The PDK used here is IHP SG13G2 with a modified .lib file: the timing, capacitance and power values were changed, while the .lef, .gds and wire RC files are unchanged. All results below are for the modified .lib, and differ from what the original PDK gives.

==> src/rtl/duty_jog_ctrl.sv <==
// Button front end: sync, debounce and auto-repeat of four jog buttons,
// producing one-cycle step strobes and saturating 6-bit X/Y duty positions.
module duty_jog_ctrl #(
    parameter int DB_CYCLES     = 50000,
    parameter int REPEAT_DELAY  = 25000000,
    parameter int REPEAT_PERIOD = 5000000,
    parameter int DUTY_INIT     = 32,
    parameter int DUTY_MAX      = 63
) (
    input  logic       sysclk,
    input  logic       Reset_Sw,
    input  logic       Bt_Up_Raw,
    input  logic       Bt_Down_Raw,
    input  logic       Bt_Left_Raw,
    input  logic       Bt_Right_Raw,
    output logic [5:0] Duty_X,
    output logic [5:0] Duty_Y,
    output logic       Bt_Up,
    output logic       Bt_Down,
    output logic       Bt_Left,
    output logic       Bt_Right
);

    localparam int DBW  = $clog2(DB_CYCLES + 1);
    localparam int RMAX = (REPEAT_DELAY > REPEAT_PERIOD) ? REPEAT_DELAY
                                                         : REPEAT_PERIOD;
    localparam int RCW  = $clog2(RMAX + 1);

    localparam logic [DBW-1:0] DB_LAST  = DBW'(DB_CYCLES - 1);
    localparam logic [RCW-1:0] DLY_LAST = RCW'(REPEAT_DELAY - 1);
    localparam logic [RCW-1:0] PER_LAST = RCW'(REPEAT_PERIOD - 1);
    localparam logic [6:0]     MAX7     = 7'(DUTY_MAX);
    localparam logic [5:0]     INIT6    = 6'(DUTY_INIT);

    typedef enum logic [1:0] {
        S_IDLE,
        S_FIRST,
        S_REPEAT
    } state_t;

    // Bit order everywhere: 0 Up, 1 Down, 2 Left, 3 Right.
    logic [3:0]     w_raw;
    logic [3:0]     r_sync1;
    logic [3:0]     r_sync2;
    logic [3:0]     r_db;
    logic [DBW-1:0] r_db_cnt [4];
    state_t         r_state [4];
    state_t         w_state_nx [4];
    logic [RCW-1:0] r_rep_cnt [4];
    logic [RCW-1:0] w_rep_cnt_nx [4];
    logic [3:0]     w_step;
    logic [3:0]     r_strobe;
    logic [5:0]     r_duty_x;
    logic [5:0]     r_duty_y;

    assign w_raw = {Bt_Right_Raw, Bt_Left_Raw, Bt_Down_Raw, Bt_Up_Raw};

    always_ff @(posedge sysclk) begin
        if (Reset_Sw) begin
            r_sync1 <= '0;
            r_sync2 <= '0;
            r_db    <= '0;
            for (int i = 0; i < 4; i++) r_db_cnt[i] <= '0;
        end else begin
            r_sync1 <= w_raw;
            r_sync2 <= r_sync1;
            for (int i = 0; i < 4; i++) begin
                if (r_sync2[i] == r_db[i]) begin
                    r_db_cnt[i] <= '0;
                end else if (r_db_cnt[i] == DB_LAST) begin
                    r_db[i]     <= ~r_db[i];
                    r_db_cnt[i] <= '0;
                end else begin
                    r_db_cnt[i] <= r_db_cnt[i] + 1'b1;
                end
            end
        end
    end

    always_ff @(posedge sysclk) begin
        if (Reset_Sw) begin
            for (int i = 0; i < 4; i++) begin
                r_state[i]   <= S_IDLE;
                r_rep_cnt[i] <= '0;
            end
        end else begin
            for (int i = 0; i < 4; i++) begin
                r_state[i]   <= w_state_nx[i];
                r_rep_cnt[i] <= w_rep_cnt_nx[i];
            end
        end
    end

    // A falling debounced level wins over a due repeat step.
    always_comb begin
        for (int i = 0; i < 4; i++) begin
            w_state_nx[i]   = r_state[i];
            w_rep_cnt_nx[i] = r_rep_cnt[i];
            w_step[i]       = 1'b0;
            unique case (r_state[i])
                S_IDLE: begin
                    if (r_db[i]) begin
                        w_state_nx[i]   = S_FIRST;
                        w_rep_cnt_nx[i] = '0;
                        w_step[i]       = 1'b1;
                    end
                end
                S_FIRST: begin
                    if (!r_db[i]) begin
                        w_state_nx[i]   = S_IDLE;
                        w_rep_cnt_nx[i] = '0;
                    end else if (r_rep_cnt[i] == DLY_LAST) begin
                        w_state_nx[i]   = S_REPEAT;
                        w_rep_cnt_nx[i] = '0;
                        w_step[i]       = 1'b1;
                    end else begin
                        w_rep_cnt_nx[i] = r_rep_cnt[i] + 1'b1;
                    end
                end
                S_REPEAT: begin
                    if (!r_db[i]) begin
                        w_state_nx[i]   = S_IDLE;
                        w_rep_cnt_nx[i] = '0;
                    end else if (r_rep_cnt[i] == PER_LAST) begin
                        w_rep_cnt_nx[i] = '0;
                        w_step[i]       = 1'b1;
                    end else begin
                        w_rep_cnt_nx[i] = r_rep_cnt[i] + 1'b1;
                    end
                end
                default: begin
                    w_state_nx[i]   = S_IDLE;
                    w_rep_cnt_nx[i] = '0;
                end
            endcase
        end
    end

    // Decrement below zero wraps to bit 6 set, which is then clamped to 0.
    function automatic logic [5:0] f_apply(
        input logic [5:0] v,
        input logic       inc,
        input logic       dec
    );
        logic [6:0] s;
        s = {1'b0, v};
        if (inc && !dec) begin
            s = s + 7'd1;
            if (s > MAX7) s = MAX7;
        end else if (dec && !inc) begin
            s = s - 7'd1;
            if (s[6]) s = 7'd0;
        end
        return s[5:0];
    endfunction

    always_ff @(posedge sysclk) begin
        if (Reset_Sw) begin
            r_strobe <= '0;
            r_duty_x <= INIT6;
            r_duty_y <= INIT6;
        end else begin
            r_strobe <= w_step;
            r_duty_y <= f_apply(r_duty_y, w_step[0], w_step[1]);
            r_duty_x <= f_apply(r_duty_x, w_step[3], w_step[2]);
        end
    end

    assign Duty_X   = r_duty_x;
    assign Duty_Y   = r_duty_y;
    assign Bt_Up    = r_strobe[0];
    assign Bt_Down  = r_strobe[1];
    assign Bt_Left  = r_strobe[2];
    assign Bt_Right = r_strobe[3];

endmodule

==> config.mk <==
export PLATFORM = ihp-sg13g2
export DESIGN_NAME = duty_jog_ctrl
export DESIGN_NICKNAME = d
export VERILOG_FILES = /design/src/rtl/duty_jog_ctrl.sv
export SDC_FILE = /design/constraint.sdc
export NUM_CORES = 1
export LEC_CHECK = 0
export BUFFER_PORTS_ARGS = -buffer_cell sg13g2_buf_2
export CAP_MARGIN = 20
export CORE_MARGIN = 17
export CORE_UTILIZATION = 55
export CTS_CLUSTER_SIZE = 5
export DETAILED_ROUTE_END_ITERATION = 6
export GPL_ROUTABILITY_DRIVEN = 0
export GPL_TIMING_DRIVEN = 1
export LIB_FILES = /design/modified/sg13g2_stdcell_typ_1p20V_25C.lib
export PLACE_DENSITY = 0.75
export SYNTH_ARGS = -nofsm -noshare
export SYNTH_HDL_FRONTEND = slang
export SYNTH_SLANG_ARGS = --single-unit
==> constraint.sdc <==
create_clock -name sysclk -period 1.25 [get_ports sysclk]
set_clock_uncertainty 0.15 [all_clocks]
set_input_delay 0.375 -clock sysclk [delete_from_list [all_inputs] [get_ports sysclk]]
set_output_delay 0.375 -clock sysclk [all_outputs]
set_load 0.01 [all_outputs]
==> ihp-sg13g2_excerpts/config.mk <==
# Some lines of ihp-sg13g2/config.mk
# The design's config.mk overrides what is set with ?=.
export DONT_USE_CELLS += \
sg13g2_lgcp_1 \
sg13g2_sighold \
sg13g2_slgcp_1 \
sg13g2_dfrbp_2
export CORE_MARGIN ?= 17.5
export PLACE_DENSITY ?= 0.65
export MIN_ROUTING_LAYER    ?= Metal2
export MAX_ROUTING_LAYER    ?= Metal5
==> ihp-sg13g2_excerpts/tech.lef <==
# Some lines of ihp-sg13g2/lef/sg13g2_tech.lef
LAYER Metal1
  TYPE ROUTING ;
  DIRECTION HORIZONTAL ;
  PITCH 0.42 ;
  WIDTH 0.16 ;
END Metal1
LAYER Metal2
  TYPE ROUTING ;
  DIRECTION VERTICAL ;
  PITCH 0.48 ;
  WIDTH 0.20 ;
END Metal2
LAYER Metal3
  TYPE ROUTING ;
  DIRECTION HORIZONTAL ;
  PITCH 0.42 ;
  WIDTH 0.20 ;
END Metal3
LAYER Metal4
  TYPE ROUTING ;
  DIRECTION VERTICAL ;
  PITCH 0.48 ;
  WIDTH 0.20 ;
END Metal4
LAYER Metal5
  TYPE ROUTING ;
  DIRECTION HORIZONTAL ;
  PITCH 0.42 ;
  WIDTH 0.20 ;
END Metal5
# Some lines of ihp-sg13g2/lef/sg13g2_stdcell.lef
SITE CoreSite
  CLASS CORE ;
  SIZE 0.48 BY 3.78 ;
END CoreSite
==> ihp-sg13g2_excerpts/setRC.tcl <==
# Some lines of ihp-sg13g2/setRC.tcl
# kohm/um and pF/um, for estimates until the routed wires are extracted.
set_layer_rc -layer Metal2 -resistance 2.53519E-03 -capacitance 1.69121E-04
set_layer_rc -layer Metal3 -resistance 1.54329E-03 -capacitance 1.82832E-04
set_layer_rc -layer Metal4 -resistance 6.31424E-04 -capacitance 1.66454E-04
set_layer_rc -layer Metal5 -resistance 6.84051E-04 -capacitance 8.57431E-05
set_wire_rc -signal -resistance 2.07259E-03 -capacitance 1.73072E-04
set_wire_rc -clock -resistance 2.48603E-03 -capacitance 1.44812E-04
==> ihp-sg13g2_excerpts/modified/cells.lib <==
/* Modified .lib (not the original IHP SG13G2 values) */
/* Excerpt of the modified library that the flow read. It holds, for a selection of cell families,
   the type with the most instances after synthesis of the first run. It also covers part of the
   worst setup path after layout of the first run. Delay tables are given for some arcs of that
   path, cut to the rows and columns near its slews and loads. Where several tables fit an arc's
   edges, the slowest sets its delay; tables that set no delay on this path are left out. The other
   tables are samples, cut to their first index points. Everything else is left out. */
/* /design/modified/sg13g2_stdcell_typ_1p20V_25C.lib (modified) */
library (sg13g2_stdcell_typ_1p20V_25C) {
  delay_model : table_lookup;
  capacitive_load_unit (1,pf);
  leakage_power_unit : "1pW";
  time_unit : "1ns";
  voltage_unit : "1V";
  input_threshold_pct_fall : 50;
  input_threshold_pct_rise : 50;
  nom_voltage : 1.2;
  output_threshold_pct_fall : 50;
  output_threshold_pct_rise : 50;
  slew_lower_threshold_pct_fall : 20;
  slew_lower_threshold_pct_rise : 20;
  slew_upper_threshold_pct_fall : 80;
  slew_upper_threshold_pct_rise : 80;
  power_lut_template (POWER_7x7ds1) {
    variable_1 : input_transition_time;
    variable_2 : total_output_net_capacitance;
  }
  lu_table_template (TIMING_DELAY_7x7ds1) {
    variable_1 : input_net_transition;
    variable_2 : total_output_net_capacitance;
  }
  power_lut_template (passive_POWER_7x1ds1) {
    variable_1 : input_transition_time;
  }
  cell (sg13g2_a21oi_1) {
    area : 9.072;
    cell_leakage_power : 252.994;
    pin (Y) {
      direction : "output";
      function : "!((A1*A2)+B1)";
      max_capacitance : 0.3;
      timing () {
        related_pin : "A1";
        timing_sense : negative_unate;
        timing_type : combinational;
        cell_rise (TIMING_DELAY_7x7ds1) {
          index_1 ("0.0186, 0.0966, 0.174");
          index_2 ("0.001, 0.0234");
          values ( \
            "0.0281461, 0.107222", \
            "0.0435887, 0.126697", \
            "0.052042, 0.143071" \
          );
        }
      }
    }
    pin (A1) {
      direction : "input";
      capacitance : 0.00250155;
      rise_capacitance : 0.00247831;
      fall_capacitance : 0.00252479;
    }
    pin (A2) {
      direction : "input";
      capacitance : 0.00253108;
      rise_capacitance : 0.00256953;
      fall_capacitance : 0.00249262;
    }
    pin (B1) {
      direction : "input";
      capacitance : 0.00238898;
      rise_capacitance : 0.0024475;
      fall_capacitance : 0.00233047;
    }
  }
  cell (sg13g2_and2_1) {
    area : 9.072;
    cell_leakage_power : 255.955;
    pin (X) {
      direction : "output";
      function : "(A*B)";
      max_capacitance : 0.3;
      timing () {
        related_pin : "B";
        timing_sense : positive_unate;
        timing_type : combinational;
        cell_rise (TIMING_DELAY_7x7ds1) {
          index_1 ("0.0186, 0.0966");
          index_2 ("0.001, 0.0234, 0.039");
          values ( \
            "0.0531483, 0.10478, 0.137473", \
            "0.0763365, 0.128561, 0.161295" \
          );
        }
      }
    }
    pin (A) {
      direction : "input";
      capacitance : 0.00244086;
      rise_capacitance : 0.0024426;
      fall_capacitance : 0.00243911;
    }
    pin (B) {
      direction : "input";
      capacitance : 0.00243468;
      rise_capacitance : 0.00248592;
      fall_capacitance : 0.00238343;
    }
  }
  cell (sg13g2_buf_1) {
    area : 7.2576;
    cell_leakage_power : 143.412;
    pin (X) {
      direction : "output";
      function : "A";
      max_capacitance : 0.3;
    }
    pin (A) {
      direction : "input";
      capacitance : 0.00174281;
      rise_capacitance : 0.0017654;
      fall_capacitance : 0.00172022;
    }
  }
  cell (sg13g2_buf_2) {
    area : 9.072;
    pin (X) {
      direction : "output";
      function : "A";
      max_capacitance : 0.6;
      timing () {
        related_pin : "A";
        timing_sense : positive_unate;
        timing_type : combinational;
        cell_fall (TIMING_DELAY_7x7ds1) {
          index_1 ("0.0186, 0.0966");
          index_2 ("0.001, 0.0468");
          values ( \
            "0.0415124, 0.0833462", \
            "0.0661835, 0.108901" \
          );
        }
      }
    }
    pin (A) {
      direction : "input";
      capacitance : 0.00201683;
      rise_capacitance : 0.00205051;
      fall_capacitance : 0.00198315;
    }
  }
  cell (sg13g2_dfrbpq_1) {
    area : 48.9888;
    cell_leakage_power : 985.296;
    pin (Q) {
      direction : "output";
      function : "IQ";
      max_capacitance : 0.3;
      timing () {
        related_pin : "CLK";
        timing_sense : non_unate;
        timing_type : rising_edge;
        cell_rise (TIMING_DELAY_7x7ds1) {
          index_1 ("0.0186, 0.0966, 0.174");
          index_2 ("0.001, 0.0234, 0.039");
          values ( \
            "0.142244, 0.201616, 0.241034", \
            "0.176434, 0.236329, 0.275852", \
            "0.199792, 0.259578, 0.299091" \
          );
        }
      }
    }
    pin (CLK) {
      direction : "input";
      capacitance : 0.00204956;
      rise_capacitance : 0.00219732;
      fall_capacitance : 0.00187718;
      internal_power () {
        rise_power (passive_POWER_7x1ds1) {
          index_1 ("0.0186, 0.0966");
          values ( \
            "0.0156865, 0.0151379" \
          );
        }
      }
    }
    pin (D) {
      direction : "input";
      capacitance : 0.00105052;
      rise_capacitance : 0.00104305;
      fall_capacitance : 0.00105799;
    }
    pin (RESET_B) {
      direction : "input";
      capacitance : 0.00376413;
      rise_capacitance : 0.00377148;
      fall_capacitance : 0.003758;
    }
    ff (IQ,IQN) {
      clear : "RESET_B'";
      clocked_on : "CLK";
      next_state : "D";
    }
  }
  cell (sg13g2_inv_1) {
    area : 5.4432;
    cell_leakage_power : 86.9444;
    pin (Y) {
      direction : "output";
      function : "!(A)";
      max_capacitance : 0.3;
      timing () {
        related_pin : "A";
        timing_sense : negative_unate;
        timing_type : combinational;
        cell_rise (TIMING_DELAY_7x7ds1) {
          index_1 ("0.0186, 0.0966");
          index_2 ("0.001, 0.0234");
          values ( \
            "0.0152179, 0.0628237", \
            "0.0294767, 0.0942605" \
          );
        }
      }
    }
    pin (A) {
      direction : "input";
      capacitance : 0.00260938;
      rise_capacitance : 0.00265647;
      fall_capacitance : 0.0025623;
    }
  }
  cell (sg13g2_mux2_1) {
    area : 18.144;
    cell_leakage_power : 403.996;
    pin (X) {
      direction : "output";
      function : "(!S*A0)+(S*A1)";
      max_capacitance : 0.3;
      timing () {
        related_pin : "A0";
        timing_sense : positive_unate;
        timing_type : combinational;
        cell_rise (TIMING_DELAY_7x7ds1) {
          index_1 ("0.0186, 0.0966, 0.174");
          index_2 ("0.001, 0.0234");
          values ( \
            "0.0474351, 0.0898365", \
            "0.068758, 0.111359", \
            "0.083268, 0.126405" \
          );
        }
      }
    }
    pin (A0) {
      direction : "input";
      capacitance : 0.00266933;
      rise_capacitance : 0.00271009;
      fall_capacitance : 0.00262856;
    }
    pin (A1) {
      direction : "input";
      capacitance : 0.00276923;
      rise_capacitance : 0.00280982;
      fall_capacitance : 0.00272863;
    }
    pin (S) {
      direction : "input";
      capacitance : 0.0048483;
      rise_capacitance : 0.00489273;
      fall_capacitance : 0.00480387;
    }
  }
  cell (sg13g2_nand2_1) {
    area : 7.2576;
    cell_leakage_power : 177.928;
    pin (Y) {
      direction : "output";
      function : "!(A*B)";
      max_capacitance : 0.3;
    }
    pin (A) {
      direction : "input";
      capacitance : 0.00239532;
      rise_capacitance : 0.00242994;
      fall_capacitance : 0.0023607;
    }
    pin (B) {
      direction : "input";
      capacitance : 0.00247184;
      rise_capacitance : 0.0025697;
      fall_capacitance : 0.00237397;
    }
  }
  cell (sg13g2_nand4_1) {
    area : 10.8864;
    pin (Y) {
      direction : "output";
      function : "!(A*B*C*D)";
      max_capacitance : 0.3;
      timing () {
        related_pin : "A";
        timing_sense : negative_unate;
        timing_type : combinational;
        cell_fall (TIMING_DELAY_7x7ds1) {
          index_1 ("0.0186, 0.0966, 0.174");
          index_2 ("0.001, 0.0234");
          values ( \
            "0.047428, 0.196054", \
            "0.0691256, 0.223686", \
            "0.0844135, 0.251278" \
          );
        }
      }
    }
    pin (A) {
      direction : "input";
      capacitance : 0.00238295;
      rise_capacitance : 0.00240905;
      fall_capacitance : 0.00235685;
    }
    pin (B) {
      direction : "input";
      capacitance : 0.00249858;
      rise_capacitance : 0.00257879;
      fall_capacitance : 0.00241836;
    }
    pin (C) {
      direction : "input";
      capacitance : 0.00251413;
      rise_capacitance : 0.00260489;
      fall_capacitance : 0.00242337;
    }
    pin (D) {
      direction : "input";
      capacitance : 0.00248945;
      rise_capacitance : 0.00259065;
      fall_capacitance : 0.00238826;
    }
  }
  cell (sg13g2_nor2_1) {
    area : 7.2576;
    cell_leakage_power : 109.459;
    pin (Y) {
      direction : "output";
      function : "!(A+B)";
      max_capacitance : 0.3;
      internal_power () {
        related_pin : "B";
        rise_power (POWER_7x7ds1) {
          index_1 ("0.0186, 0.0966, 0.174");
          index_2 ("0.001, 0.0234");
          values ( \
            "0.00345672, 0.00410326", \
            "0.00332763, 0.00371129", \
            "0.00356609, 0.00367706" \
          );
        }
      }
    }
    pin (A) {
      direction : "input";
      capacitance : 0.00261498;
      rise_capacitance : 0.00259047;
      fall_capacitance : 0.00263949;
    }
    pin (B) {
      direction : "input";
      capacitance : 0.00251039;
      rise_capacitance : 0.00257378;
      fall_capacitance : 0.00244699;
    }
  }
  cell (sg13g2_nor3_2) {
    area : 16.3296;
    pin (Y) {
      direction : "output";
      function : "!(A+B+C)";
      max_capacitance : 0.6;
      timing () {
        related_pin : "C";
        timing_sense : negative_unate;
        timing_type : combinational;
        cell_rise (TIMING_DELAY_7x7ds1) {
          index_1 ("0.0186, 0.0966, 0.174");
          index_2 ("0.001, 0.0468, 0.078");
          values ( \
            "0.0361124, 0.19775, 0.304792", \
            "0.0542314, 0.220614, 0.328215", \
            "0.0653571, 0.244489, 0.352046" \
          );
        }
      }
    }
    pin (A) {
      direction : "input";
      capacitance : 0.00495333;
      rise_capacitance : 0.00489676;
      fall_capacitance : 0.0050099;
    }
    pin (B) {
      direction : "input";
      capacitance : 0.00494655;
      rise_capacitance : 0.00494513;
      fall_capacitance : 0.00494796;
    }
    pin (C) {
      direction : "input";
      capacitance : 0.00479179;
      rise_capacitance : 0.00493911;
      fall_capacitance : 0.00464446;
    }
  }
  cell (sg13g2_o21ai_1) {
    area : 9.072;
    cell_leakage_power : 319.133;
    pin (Y) {
      direction : "output";
      function : "!((A1+A2)*B1)";
      max_capacitance : 0.3;
      timing () {
        related_pin : "A1";
        timing_sense : negative_unate;
        timing_type : combinational;
        cell_rise (TIMING_DELAY_7x7ds1) {
          index_1 ("0.0186, 0.0966, 0.174");
          index_2 ("0.001, 0.0234, 0.039");
          values ( \
            "0.046789, 0.156539, 0.231689", \
            "0.0667438, 0.179222, 0.25457", \
            "0.0797188, 0.198635, 0.274259" \
          );
        }
      }
    }
    pin (A1) {
      direction : "input";
      capacitance : 0.00293325;
      rise_capacitance : 0.00301384;
      fall_capacitance : 0.00285266;
    }
    pin (A2) {
      direction : "input";
      capacitance : 0.00290632;
      rise_capacitance : 0.00306896;
      fall_capacitance : 0.00274368;
    }
    pin (B1) {
      direction : "input";
      capacitance : 0.00279238;
      rise_capacitance : 0.00287067;
      fall_capacitance : 0.00271409;
    }
  }
  cell (sg13g2_or2_1) {
    area : 9.072;
    cell_leakage_power : 221.747;
    pin (X) {
      direction : "output";
      function : "(A+B)";
      max_capacitance : 0.3;
    }
    pin (A) {
      direction : "input";
      capacitance : 0.00187625;
      rise_capacitance : 0.00186907;
      fall_capacitance : 0.00188342;
    }
    pin (B) {
      direction : "input";
      capacitance : 0.00174581;
      rise_capacitance : 0.00178521;
      fall_capacitance : 0.00170641;
    }
  }
  cell (sg13g2_or3_1) {
    area : 12.7008;
    pin (X) {
      direction : "output";
      function : "(A+B+C)";
      max_capacitance : 0.3;
      timing () {
        related_pin : "A";
        timing_sense : positive_unate;
        timing_type : combinational;
        cell_fall (TIMING_DELAY_7x7ds1) {
          index_1 ("0.0966, 0.174, 0.3294");
          index_2 ("0.001, 0.0234, 0.039");
          values ( \
            "0.163172, 0.239773, 0.278768", \
            "0.182404, 0.260211, 0.299246", \
            "0.210754, 0.291851, 0.331354" \
          );
        }
      }
    }
    pin (A) {
      direction : "input";
      capacitance : 0.00197161;
      rise_capacitance : 0.00197966;
      fall_capacitance : 0.00196358;
    }
    pin (B) {
      direction : "input";
      capacitance : 0.001921;
      rise_capacitance : 0.00194893;
      fall_capacitance : 0.00189307;
    }
    pin (C) {
      direction : "input";
      capacitance : 0.00182634;
      rise_capacitance : 0.00189954;
      fall_capacitance : 0.00175315;
    }
  }
  cell (sg13g2_tiehi) {
    area : 7.2576;
    cell_leakage_power : 99.293;
    pin (L_HI) {
      direction : "output";
      function : "1";
    }
  }
  cell (sg13g2_xor2_1) {
    area : 14.5152;
    cell_leakage_power : 351.152;
    pin (X) {
      direction : "output";
      function : "(A^B)";
      max_capacitance : 0.3;
      timing () {
        related_pin : "B";
        timing_sense : positive_unate;
        timing_type : combinational;
        when : "!A";
        cell_rise (TIMING_DELAY_7x7ds1) {
          index_1 ("0.0186, 0.0966");
          index_2 ("0.001, 0.0234, 0.039");
          values ( \
            "0.0651272, 0.176912, 0.254229", \
            "0.0923731, 0.206047, 0.284019" \
          );
        }
      }
      internal_power () {
        related_pin : "B";
        rise_power (POWER_7x7ds1) {
          index_1 ("0.0186, 0.0966");
          index_2 ("0.001, 0.0234");
          values ( \
            "0.00816371, 0.00768268", \
            "0.0073631, 0.00729933" \
          );
        }
      }
    }
    pin (A) {
      direction : "input";
      capacitance : 0.00390678;
      rise_capacitance : 0.00395328;
      fall_capacitance : 0.00386028;
    }
    pin (B) {
      direction : "input";
      capacitance : 0.00349221;
      rise_capacitance : 0.0035474;
      fall_capacitance : 0.00343703;
    }
  }
}
Results with the modified .lib:
== The excerpt's cells in the synthesized netlist of the first run ==
Cells by type
  dfrbpq_1: number 200, area 9797.8 µm²
  nor2_1: number 200, area 1451.5 µm²
  nand2_1: number 104, area 754.8 µm²
  buf_1: number 101, area 733.0 µm²
  xor2_1: number 78, area 1132.2 µm²
  nand4_1: number 49, area 533.4 µm²
  a21oi_1: number 49, area 444.5 µm²
  inv_1: number 45, area 244.9 µm²
  o21ai_1: number 37, area 335.7 µm²
  and2_1: number 27, area 244.9 µm²
  or2_1: number 20, area 181.4 µm²
  mux2_1: number 6, area 108.9 µm²
  or3_1: number 6, area 76.2 µm²
  buf_2: number 6, area 54.4 µm²
  nor3_2: number 3, area 49.0 µm²
  tiehi: number 1, area 7.3 µm²
  other types (17): number 307, area 3628.5 µm²
  all cells: number 1239, area 19778.5 µm²

== Worst setup path after layout of the first run, arc by arc ==
Loads are pin plus wire capacitance. Wire resistance can move a delay away from a plain table lookup.
Start of the path
  kind: register to register
  clock arrival at the launching flip-flop: 0.2112 ns
Arc by arc
  dfrbpq_1: timing arc CLK -> Q, edge in and out rise -> rise, wire delay to the input 0.0000 ns, input transition 0.0176 ns, output load 0.0086 pF, cell delay 0.1620 ns, arrival at the output 0.3732 ns
  and3_2: timing arc A -> X, edge in and out rise -> rise, wire delay to the input 0.0002 ns, input transition 0.0409 ns, output load 0.0085 pF, cell delay 0.1023 ns, arrival at the output 0.4757 ns
  nand4_1: timing arc D -> Y, edge in and out rise -> fall, wire delay to the input 0.0001 ns, input transition 0.0326 ns, output load 0.0032 pF, cell delay 0.0871 ns, arrival at the output 0.5629 ns
  buf_2: timing arc A -> X, edge in and out fall -> fall, wire delay to the input 0.0000 ns, input transition 0.0644 ns, output load 0.0153 pF, cell delay 0.0691 ns, arrival at the output 0.6320 ns
  nor4_2: timing arc B -> Y, edge in and out fall -> rise, wire delay to the input 0.0002 ns, input transition 0.0248 ns, output load 0.0102 pF, cell delay 0.1277 ns, arrival at the output 0.7600 ns
  nand4_1: timing arc A -> Y, edge in and out rise -> fall, wire delay to the input 0.0001 ns, input transition 0.1138 ns, output load 0.0074 pF, cell delay 0.1175 ns, arrival at the output 0.8776 ns
  or3_1: timing arc A -> X, edge in and out fall -> fall, wire delay to the input 0.0001 ns, input transition 0.1032 ns, output load 0.0103 pF, cell delay 0.1965 ns, arrival at the output 1.0742 ns
  nor3_2: timing arc C -> Y, edge in and out fall -> rise, wire delay to the input 0.0001 ns, input transition 0.0557 ns, output load 0.0049 pF, cell delay 0.0586 ns, arrival at the output 1.1329 ns
  xor2_1: timing arc B -> X, edge in and out rise -> rise, wire delay to the input 0.0000 ns, input transition 0.0558 ns, output load 0.0032 pF, cell delay 0.0892 ns, arrival at the output 1.2222 ns
  and2_1: timing arc B -> X, edge in and out rise -> rise, wire delay to the input 0.0000 ns, input transition 0.0496 ns, output load 0.0016 pF, cell delay 0.0638 ns, arrival at the output 1.2860 ns
At the end point
  arrival time: 1.2860 ns
  required time: 1.2154 ns
  setup slack: -0.0706 ns

Results with the modified .lib:
==> flow_metrics.py, run 1 <==
metrics = {
    "run_status": {
        "outcome": "complete, but fails checks",
        "violations": "max-fanout violations, negative setup slack",
    },
    "yosys": {
        "synth-xor-area-share_pct": 10.3,
        "combinational_family_with_the_most_area_after_synthesis": "simple AND/OR/NAND/NOR gates",
        "complex_gate_fraction_of_the_synthesized_area_pct": 5.64,
        "post_synth_and_or_nand_nor_area_fraction_pct": 27.3,
        "seq_area_frac_synth_pct": 49.5,
        "primary_flip_flop_cell_chosen_by_synthesis_mapping": "dfrbpq_1",
        "syn-mean-instance-area_sq_um": 16.0,
        "post_synth_num_cell_types": 33,
        "synth.area.mux_share_pct": 0.550,
        "yosysWarningCount": 1,
        "ys_ff_latch": 200,
        "post_synth_inst_count": 1239,
        "mappedNetlistArea_sq_um": 19800,
    },
    "die": {
        "io_pins": 22,
        "fp.dieH_um": 224,
        "floorplan.rows": 49,
        "well_tap_count": 0,
        "fp.coreArea_sq_um": 35000,
        "chipWidth_um": 224,
        "floorplan.die_area_sq_um": 50000,
        "floorplan.initialDensity_pct": 56.5,
    },
    "run": {
        "max_cap_viol_count": 0,
    },
    "setup_path": {
        "critPathRequiredTime_ns": 1.22,
        "timing.reg2reg.setup_slack_ns": -0.07,
        "largest_fanout_on_the_critical_path": 2,
        "end_kind": "flip-flop",
        "start_kind": "flip-flop",
        "critical_path_class": "reg2reg",
        "worstPathArrival_ns": 1.29,
        "crit-reg2reg-capture": "r_rep_cnt[1][24]",
        "r2r_depth": 9,
        "startpoint": "r_rep_cnt[1][3]",
        "reg2reg_from": "r_rep_cnt[1][3]",
        "timing.critical_path.to": "r_rep_cnt[1][24]",
    },
    "cells_and_area": {
        "ant_diodes": 0,
        "finish.cell_count_without_fillers": 1647,
        "layout_common_cells": "buf_1, tiehi, dfrbpq_1",
        "area_growth_syn_to_layout_pct": 22.8,
        "ff_latch_area_sq_um": 9810,
        "num-fill-cells": 1678,
        "drive_above_1_share_pct": 11.7,
        "layout.nets": 1647,
        "multi_input_comb_area_sq_um": 9050,
        "final_common_cell": "buf_1",
    },
    "timing": {
        "grt_setup_unrepaired": "true",
        "period_minus_slack_ns": 1.32,
        "timing_hold_violations_final": 0,
        "maxSlewHeadroom_pct": 92.1,
        "setup_viol": 24,
        "finalCritPeriodShare_pct": 106,
        "final_setup_margin_ns": -0.0706,
        "worst_pin_slew_ns": 0.198,
        "max_fanout_violation_count": 1,
        "final-max-slew-violation-count": 0,
        "finalSetupTns_ns": -0.713,
        "fmaxAchievable_mhz": 757,
    },
    "global_routing": {
        "vias_in_the_first_global_route": 8803,
        "grt.total_usage_pct": 8.01,
        "grt_antenna_before_repair": 0,
        "grt_remaining_overflow": 0,
        "global_route_wire_length_before_repair_um": 50100,
        "grt_start_max_net_pins": 17,
    },
    "cts": {
        "root_buffer": "buf_8",
        "cts_tree": "built",
        "worst_setup_hold_path_clk_slew_ns": 0.02,
        "ctsLongestPathBuffers": 3,
        "numCtsBuffers": 49,
        "worst_skew_pair.late_latency_ns": 0.22,
        "cts_num_sinks": 200,
        "htreeDepth": 5,
    },
    "power": {
        "power.sequential.fraction_pct": 64.4,
        "switching_share_pct": 8.99,
        "fraction_of_power_consumed_by_the_clock_network_pct": 34.8,
        "p_leak_nw": 1350,
        "share_comb_of_total_power_pct": 0.9,
        "vdd_ir_drop_max_v": 0.0132,
        "net-switching-power_mw": 1.73,
        "p_per_area_nw_per_um2": 790,
        "internal_mw": 17.5,
    },
    "routing": {
        "detail_route.wirelength_um": 30900,
        "vias": 8792,
        "drc": 0,
        "drtPass1Iterations": 5,
        "final_antenna_net_count": 0,
        "post_drt_wl_per_cell_um": 18.8,
        "dr.first_iter.drc_count": 372,
        "route.detailed.vias_per_inst": 5.34,
    },
    "worst_hold_path": {
        "hold_path_class": "reg2reg",
    },
    "placed_design": {
        "numPlacedInstances": 1540,
        "io_buffers": 21,
        "hpwlAfterDp_um": 22400,
    },
}
==> cell usage after synthesis, types with 3 or more instances <==
cell type  instances  area [sq um]
nand4_1           49           533
buf_4              6          87.1
o21ai_1           37           336
or2_1             20           181
and2_1            27           245
nor4_1            29           316
nor2b_1           26           236
a221oi_1           4          58.1
nand2b_1          25           227
buf_8              8           189
a21o_1            15           191
or3_1              6          76.2
inv_1             45           245
mux2_1             6           109
dfrbpq_1         200          9800
and4_1            13           189
nand2_1          104           755
a22oi_1            8          86.8
a21oi_1           49           445
nand3b_1           8           102
buf_1            101           733
nor3_1            40           363
nand3_1           42           381
nor4_2             3          65.3
or4_1              5          72.6
nor2_1           200          1450
xor2_1            78          1130
nor3_2             3          49.0
xnor2_1           63           914
buf_2              6          54.4
and3_1            11           140
==> what timing repair did <==
| action | in CTS | in global routing |
|---|---|---|
| setup buffers | 19 | 35 |
| hold buffers | 0 | 0 |
| gates cloned | 0 | 0 |
| endpoints found under the setup margin | 19 | 80 |
| resized for setup | 16 | 80 |
| pin swaps | 36 | 70 |
==> cells by family after synthesis <==
group / after synthesis
AOI/OAI and AO/OA: 113
xor gates and xnor gates: 141
buffers and inverters: 166
DFF: 200
muxes: 6
other: 1
and+or+nand+nor: 612
==> how the worst min path moves through the flow <==
| stage | slack, ns | end | cells past startpoint | startpoint |
|---|---|---|---|---|
| floorplan | 0.06 | r_sync2[0] | 1 | r_sync1[0] |
| global placement | 0.07 | r_sync2[3] | 1 | r_sync1[3] |
| detailed placement | 0.07 | r_sync2[0] | 1 | r_sync1[0] |
| CTS | 0.08 | r_sync2[3] | 1 | r_sync1[3] |
| global route | 0.09 | r_sync2[3] | 1 | r_sync1[3] |
| finish | 0.07 | r_sync2[1] | 1 | r_sync1[1] |
==> state kept, by name, summed over array words and instances (netlist names) <==
| signal | cells |
|---|---|
| r_db | 4 |
| r_db_cnt | 64 |
| Duty_X | 6 |
| r_state | 8 |
| Duty_Y | 6 |
| r_sync1 | 4 |
| r_sync2 | 4 |
| r_strobe | 4 |
| r_rep_cnt | 100 |
==> power groups by stage <==
stage	logic, mW	registers [mW]	clock network, mW
floorplan	0.112	12.4	0
global placement	0.150	12.4	0
detailed placement	0.151	12.4	0
CTS	0.153	12.4	6.75
global route	0.197	12.4	7.03
finish	0.168	12.4	6.68
==> cell type report <==
| class | instances | area share (%) |
|---|---|---|
| Sequential cell | 200 | 40.4 |
| Clock buffer | 57 | 6.49 |
| Multi-Input combinational cell | 872 | 37.3 |
| Tie cell | 200 | 5.97 |
| Timing Repair Buffer | 273 | 8.90 |
| Inverter | 45 | 1.01 |
==> per-stage QoR <==
| step | hold slack [ns] | cell area (sq um) | worst slack (ns) | total power, mW | util, % |
|---|---|---|---|---|---|
| after floorplan | 0.0627 | 21300 | -0.0818 | 12.5 | - |
| after global placement | 0.0651 | 21900 | -0.0113 | 12.6 | 62.4 |
| after detailed placement | 0.0701 | 21900 | -0.0385 | 12.6 | 62.4 |
| after CTS | 0.0758 | 23700 | -0.0217 | 19.3 | 67.6 |
| after global routing | 0.0861 | 24300 | -0.170 | 19.6 | 69.4 |
| final | 0.0746 | 24300 | -0.0706 | 19.2 | 69.4 |
==> metal layers <==
metal	wire (um)	vias up	share of wire, %	GRT usage (%)
Metal5	28	-	0.091	0
Metal3	12800	166	41	12.6
Metal2	17100	3783	55	20.2
Metal4	1010	2	3.3	0.0522
Metal1	-	4841	-	-
==> worst max-delay path, stage by stage, from the launching register on <==
cell and delay (ns):
dfrbpq_1 0.16, and3_2 0.10, nand4_1 0.09, buf_2 0.07
nor4_2 0.13, nand4_1 0.12, or3_1 0.20, nor3_2 0.06
xor2_1 0.09, and2_1 0.06
No activity file was read; power rests on OpenSTA's default activity.
==> inputs of run 2 (changes only) <==
Settings changed: PLACE_DENSITY 0.75 to 0.72.
Clock period 1.25 ns to 1.3 ns, I/O delays scaled along.
Results with the modified .lib:
==> run 2 against run 1 <==
Compared with the run above: the flow still finishes with violations (max-fanout violations, negative setup slack); flip-flop and latch count did not move; sequential power fell by 4%; first-iteration DRC count rose by 19%; critical endpoint unchanged; critical path type unchanged; routed wire length fell by 3.6%; core utilization fell by 2.0 points; die area did not move; final area fell by 2.9%.
==> flow_metrics.py, run 2 (synthesized netlist as in run 1, its figures left out) <==
metrics = {
    "cts": {
        "cts_tree": "built",
        "ctsLongestPathBuffers": 3,
        "cts_num_sinks": 200,
        "worst_skew_pair.late_latency_ns": 0.22,
        "worst_setup_hold_path_clk_slew_ns": 0.02,
        "numCtsBuffers": 49,
        "holdBufCountCts": 0,
        "root_buffer": "buf_8",
        "htreeDepth": 5,
    },
    "placed_design": {
        "hpwlAfterDp_um": 21700,
        "placement.setup.worst_slack_ns": -0.0143,
        "io_buffers": 21,
        "numPlacedInstances": 1482,
    },
    "setup_path": {
        "critical_path_class": "reg2reg",
        "start_kind": "flip-flop",
        "cp_slowest_stage_delay_ns": 0.17,
        "critPathMostFrequentCell": "nand4_1",
        "crit_slowest_cell": "or3_1",
        "worstPathArrival_ns": 1.27,
        "worstPathCellList": "and3_2, nand4_1, buf_2, nor4_2, nand4_1, or3_1, nor3_2, xor2_1, and2_1",
        "r2r_depth": 9,
        "end_kind": "flip-flop",
        "critPathRequiredTime_ns": 1.26,
        "largest_fanout_on_the_critical_path": 2,
    },
    "worst_hold_path": {
        "hold_path_class": "reg2reg",
        "hold-path-cell-count": 1,
    },
    "cells_and_area": {
        "ant_diodes": 0,
        "largest_reg_flops": 100,
        "finish.cell_count_without_fillers": 1576,
        "regMostFlops": "r_rep_cnt",
        "final_common_cell": "tiehi",
        "drive_above_1_share_pct": 10.6,
        "area_growth_syn_to_layout_pct": 19.2,
        "largestRegisters": "r_rep_cnt: 100 flops, r_db_cnt: 64 flops, r_state: 8 flops",
        "layout_common_cells": "tiehi, nor2_1, dfrbpq_1",
        "layout.nets": 1576,
    },
    "global_routing": {
        "grt.total_usage_pct": 7.87,
        "grtUsagemetal2_pct": 19.9,
        "vias_in_the_first_global_route": 8604,
        "global_route_wire_length_before_repair_um": 49300,
        "grt_util_metal4_pct": 0.0174,
        "busiest_layer": "Metal2",
        "grt.metal3_usage_pct": 12.4,
        "grt_antenna_before_repair": 0,
        "grt_remaining_overflow": 0,
        "grt_start_max_net_pins": 17,
    },
    "run_status": {
        "violations": "max-fanout violations, negative setup slack",
        "outcome": "complete, but fails checks",
    },
    "routing": {
        "route.detailed.vias_per_inst": 5.42,
        "detail_route.wirelength_um": 29800,
        "post_drt_wl_per_cell_um": 18.9,
        "dr.first_iter.drc_count": 442,
        "drc": 0,
        "vias": 8535,
        "drtPass1Iterations": 4,
        "final_antenna_net_count": 0,
    },
    "timing": {
        "worst_pin_slew_ns": 0.249,
        "finalCritPeriodShare_pct": 101,
        "max_fanout_violation_count": 1,
        "final-max-slew-violation-count": 0,
        "maxSlewHeadroom_pct": 90.1,
        "setup_viol": 1,
        "timing_hold_violations_final": 0,
        "period_minus_slack_ns": 1.31,
        "fmaxAchievable_mhz": 765,
        "grt_setup_unrepaired": "true",
        "finalSetupTns_ns": -0.00651,
        "hold_slack_ns": 0.0706,
        "final_setup_margin_ns": -0.00651,
    },
    "die": {
        "fp.coreArea_sq_um": 35000,
        "io_pins": 22,
        "floorplan.die_area_sq_um": 50000,
        "floorplan.rows": 49,
        "floorplan.initialDensity_pct": 56.5,
        "chipWidth_um": 224,
        "fp.dieH_um": 224,
        "well_tap_count": 0,
    },
    "power": {
        "p_per_area_nw_per_um2": 782,
        "vdd_ir_drop_max_v": 0.0175,
        "post-layout-total-power_mw": 18.4,
        "p_leak_nw": 1420,
    },
    "run": {
        "max_cap_viol_count": 0,
    },
}
run 2: cell count changes in the layout (fill, tap and decap cells not counted), moves of 4 or more:
cell and delta:
buf_8 -4, nor3_2 -4, buf_1 -60, nor4_2 -4
nor2_2 -16, nor4_1 +4, nor2_1 +16, dfrbpq_2 +11
buf_2 -6, dfrbpq_1 -11, nor3_1 +4
run 2: power by group:
part | internal (mW) | total (mW) | switching, mW
clock network | 4.87 | 6.41 | 1.53
registers | 11.9 | 11.9 | 0.00437
logic | 0.0452 | 0.158 | 0.113
total | 16.8 | 18.4 | 1.65
run 2: path summary, 6_finish.rpt:
| path | slack, ns | to | start |
|---|---|---|---|
| min | 0.07 | r_sync2[1] | r_sync1[1] |
| max | -0.007 | r_rep_cnt[1][24] | r_rep_cnt[1][4] |
| min reg2reg | 0.07 | r_sync2[1] | r_sync1[1] |
| max reg2reg | -0.007 | r_rep_cnt[1][24] | r_rep_cnt[1][4] |
run 2: critical path, delay by kind of cell (launching register included):
kind          cells  cell delay, ns
buf+inv           1            0.07
xor+xnor          1            0.11
flops             1            0.16
simple gates      7            0.70
run 2: per-stage QoR:
stage	cell area [sq um]	util (%)
6_report	23600	67.3
5_1_grt	23600	67.3
4_1_cts	23000	65.8
3_5_place_dp	21400	61.1
3_3_place_gp	21400	61.1
2_1_floorplan	21200	-
run 2: final cells by class:
cell class,count,area (sq um)
fill,1717,11400
clock buffer,57,1580
inverter,45,245
timing repair buffer,202,1560
multi-input combinational,872,8920
tie,200,1450
sequential,200,9830
run 2: per-layer routing:
metal   up-vias  wire (um)
Metal1     4700          -
Metal2     3702      16700
Metal3      131      12500
Metal4        2        523
Metal5        -          7
run 2: repair_timing:
item	4_1_cts	5_1_grt
endpoints found under the setup margin	9	59
gates resized for setup	4	69
pin swaps	3	53
setup buffers	1	36
==> inputs of run 3 (changes only) <==
Settings changed: CORE_UTILIZATION 55 to 56, PLACE_DENSITY 0.72 to 0.76.
Clock period 1.3 ns to 1.17 ns, I/O delays scaled along.
Results with the modified .lib:
==> run 3 against run 2 <==
Compared with the run above: the run still ends with max-fanout violations, negative setup slack unresolved; final area up 6.4%; core utilization up 5.1 points; worst setup slack worse by 0.11 ns; maximum frequency up 1.6%; largest cell class unchanged.
==> flow_metrics.py, run 3 (synthesized netlist as in run 1, its figures left out) <==
metrics = {
    "run_status": {
        "outcome": "complete, but fails checks",
        "violations": "max-fanout violations, negative setup slack",
    },
    "timing": {
        "final-max-slew-violation-count": 0,
        "final_setup_margin_ns": -0.116,
        "grt_setup_unrepaired": "true",
        "maxSlewHeadroom_pct": 90.3,
        "max_fanout_violation_count": 1,
        "fmaxAchievable_mhz": 777,
        "period_minus_slack_ns": 1.29,
        "finalCritPeriodShare_pct": 110,
        "worst_pin_slew_ns": 0.243,
        "timing_hold_violations_final": 0,
        "setup_viol": 47,
    },
    "cells_and_area": {
        "num-fill-cells": 1554,
        "drive_above_1_share_pct": 14.3,
        "ant_diodes": 0,
        "final_core_utilization_pct": 72.4,
        "finish.cell_count_without_fillers": 1729,
        "largest_reg_flops": 100,
        "largestRegisters": "r_rep_cnt: 100 flops, r_db_cnt: 64 flops, r_state: 8 flops",
        "final_common_cell": "buf_1",
        "regMostFlops": "r_rep_cnt",
        "area_growth_syn_to_layout_pct": 26.9,
        "layout_common_cells": "buf_1, tiehi, dfrbpq_1",
        "layout.nets": 1729,
    },
    "placed_design": {
        "io_buffers": 21,
        "numPlacedInstances": 1600,
        "hpwlAfterDp_um": 23900,
    },
    "die": {
        "well_tap_count": 0,
        "fp.dieH_um": 222,
        "floorplan.die_area_sq_um": 49300,
        "io_pins": 22,
        "chipWidth_um": 222,
        "floorplan.rows": 49,
        "fp.coreArea_sq_um": 34700,
        "floorplan.initialDensity_pct": 57.0,
    },
    "power": {
        "vdd_ir_drop_max_v": 0.0197,
        "p_per_area_nw_per_um2": 819,
        "post-layout-total-power_mw": 20.6,
        "p_leak_nw": 1250,
    },
    "routing": {
        "detail_route.wirelength_um": 33500,
        "drc": 0,
        "post_drt_wl_per_cell_um": 19.4,
        "dr.first_iter.drc_count": 544,
        "drtPass1Iterations": 5,
        "route.detailed.vias_per_inst": 5.41,
        "vias": 9359,
        "final_antenna_net_count": 0,
    },
    "setup_path": {
        "critical_path_class": "reg2reg",
        "crit_slowest_cell": "dfrbpq_2",
        "critPathRequiredTime_ns": 1.11,
        "largest_fanout_on_the_critical_path": 3,
        "cpLargestDelayFamily": "simple AND/OR/NAND/NOR gates",
        "worstPathArrival_ns": 1.23,
        "crit_buf_inv": 0,
        "end_kind": "flip-flop",
        "worstPathCellList": "nand4_1, nor4_2, and4_1, nand3_1, a22oi_1, nand4_1, or2_1, a221oi_1",
        "critPathMostFrequentCell": "nand4_1",
        "start_kind": "flip-flop",
        "cp_slowest_stage_delay_ns": 0.17,
    },
    "global_routing": {
        "grt_remaining_overflow": 0,
        "global_route_wire_length_before_repair_um": 53500,
        "vias_in_the_first_global_route": 9226,
        "grt_start_max_net_pins": 17,
        "grt.total_usage_pct": 8.84,
        "grt_antenna_before_repair": 0,
    },
    "cts": {
        "worst_setup_hold_path_clk_slew_ns": 0.02,
        "worst_skew_pair.late_latency_ns": 0.22,
        "ctsLongestPathBuffers": 3,
        "numCtsBuffers": 49,
        "holdBufCountCts": 0,
        "cts_tree": "built",
        "root_buffer": "buf_8",
        "htreeDepth": 5,
        "cts_num_sinks": 200,
    },
    "worst_hold_path": {
        "hold_path_class": "reg2reg",
    },
    "run": {
        "max_cap_viol_count": 0,
    },
}
[run 3: cell type report]
class | instances | area, sq um | area share (%)
sequential | 200 | 9830 | 39.1
multi-input combinational | 872 | 9180 | 36.6
timing repair buffer | 355 | 2820 | 11.2
clock buffer | 57 | 1580 | 6.28
tie | 200 | 1450 | 5.78
inverter | 45 | 247 | 0.983
[run 3: per-stage QoR]
| stage | area [sq um] | hold WS, ns | setup TNS (ns) | setup slack (ns) |
|---|---|---|---|---|
| 2_1_floorplan | 21300 | 0.0627 | -0.979 | -0.161 |
| 3_3_place_gp | 22400 | 0.0647 | -1.18 | -0.0762 |
| 3_5_place_dp | 22400 | 0.0688 | -1.89 | -0.101 |
| 4_1_cts | 24300 | 0.0766 | -1.08 | -0.0701 |
| 5_1_grt | 25100 | 0.0796 | -6.92 | -0.187 |
| 6_report | 25100 | 0.0731 | -2.26 | -0.116 |
[run 3: power breakdown]
| part | internal, mW | switching (mW) | total, mW |
|---|---|---|---|
| sequential | 13.2 | 0.00446 | 13.2 |
| combinational | 0.0587 | 0.132 | 0.191 |
| clock | 5.42 | 1.74 | 7.16 |
| total | 18.7 | 1.88 | 20.6 |
[run 3: repair_timing]
item | CTS | global route
setup endpoints to repair | 53 | 89
setup buffers | 27 | 54
resized for setup | 51 | 84
pin swaps | 36 | 62
[run 3: worst paths after layout]
kind         depth (start not counted)              from         end  slack, ns
max                                  8  r_rep_cnt[1][19]   Duty_Y[4]      -0.12
min                                  1        r_sync1[1]  r_sync2[1]       0.07
max reg2reg                          8  r_rep_cnt[1][19]   Duty_Y[4]      -0.12
min reg2reg                          1        r_sync1[1]  r_sync2[1]       0.07
[run 3: routing by layer]
| metal | vias up | global-route usage [%] | routed length, um |
|---|---|---|---|
| Metal5 | - | 0 | 0 |
| Metal4 | 0 | 0.0711 | 1090 |
| Metal3 | 201 | 12.5 | 12700 |
| Metal2 | 4143 | 24.0 | 19700 |
| Metal1 | 5015 | - | - |
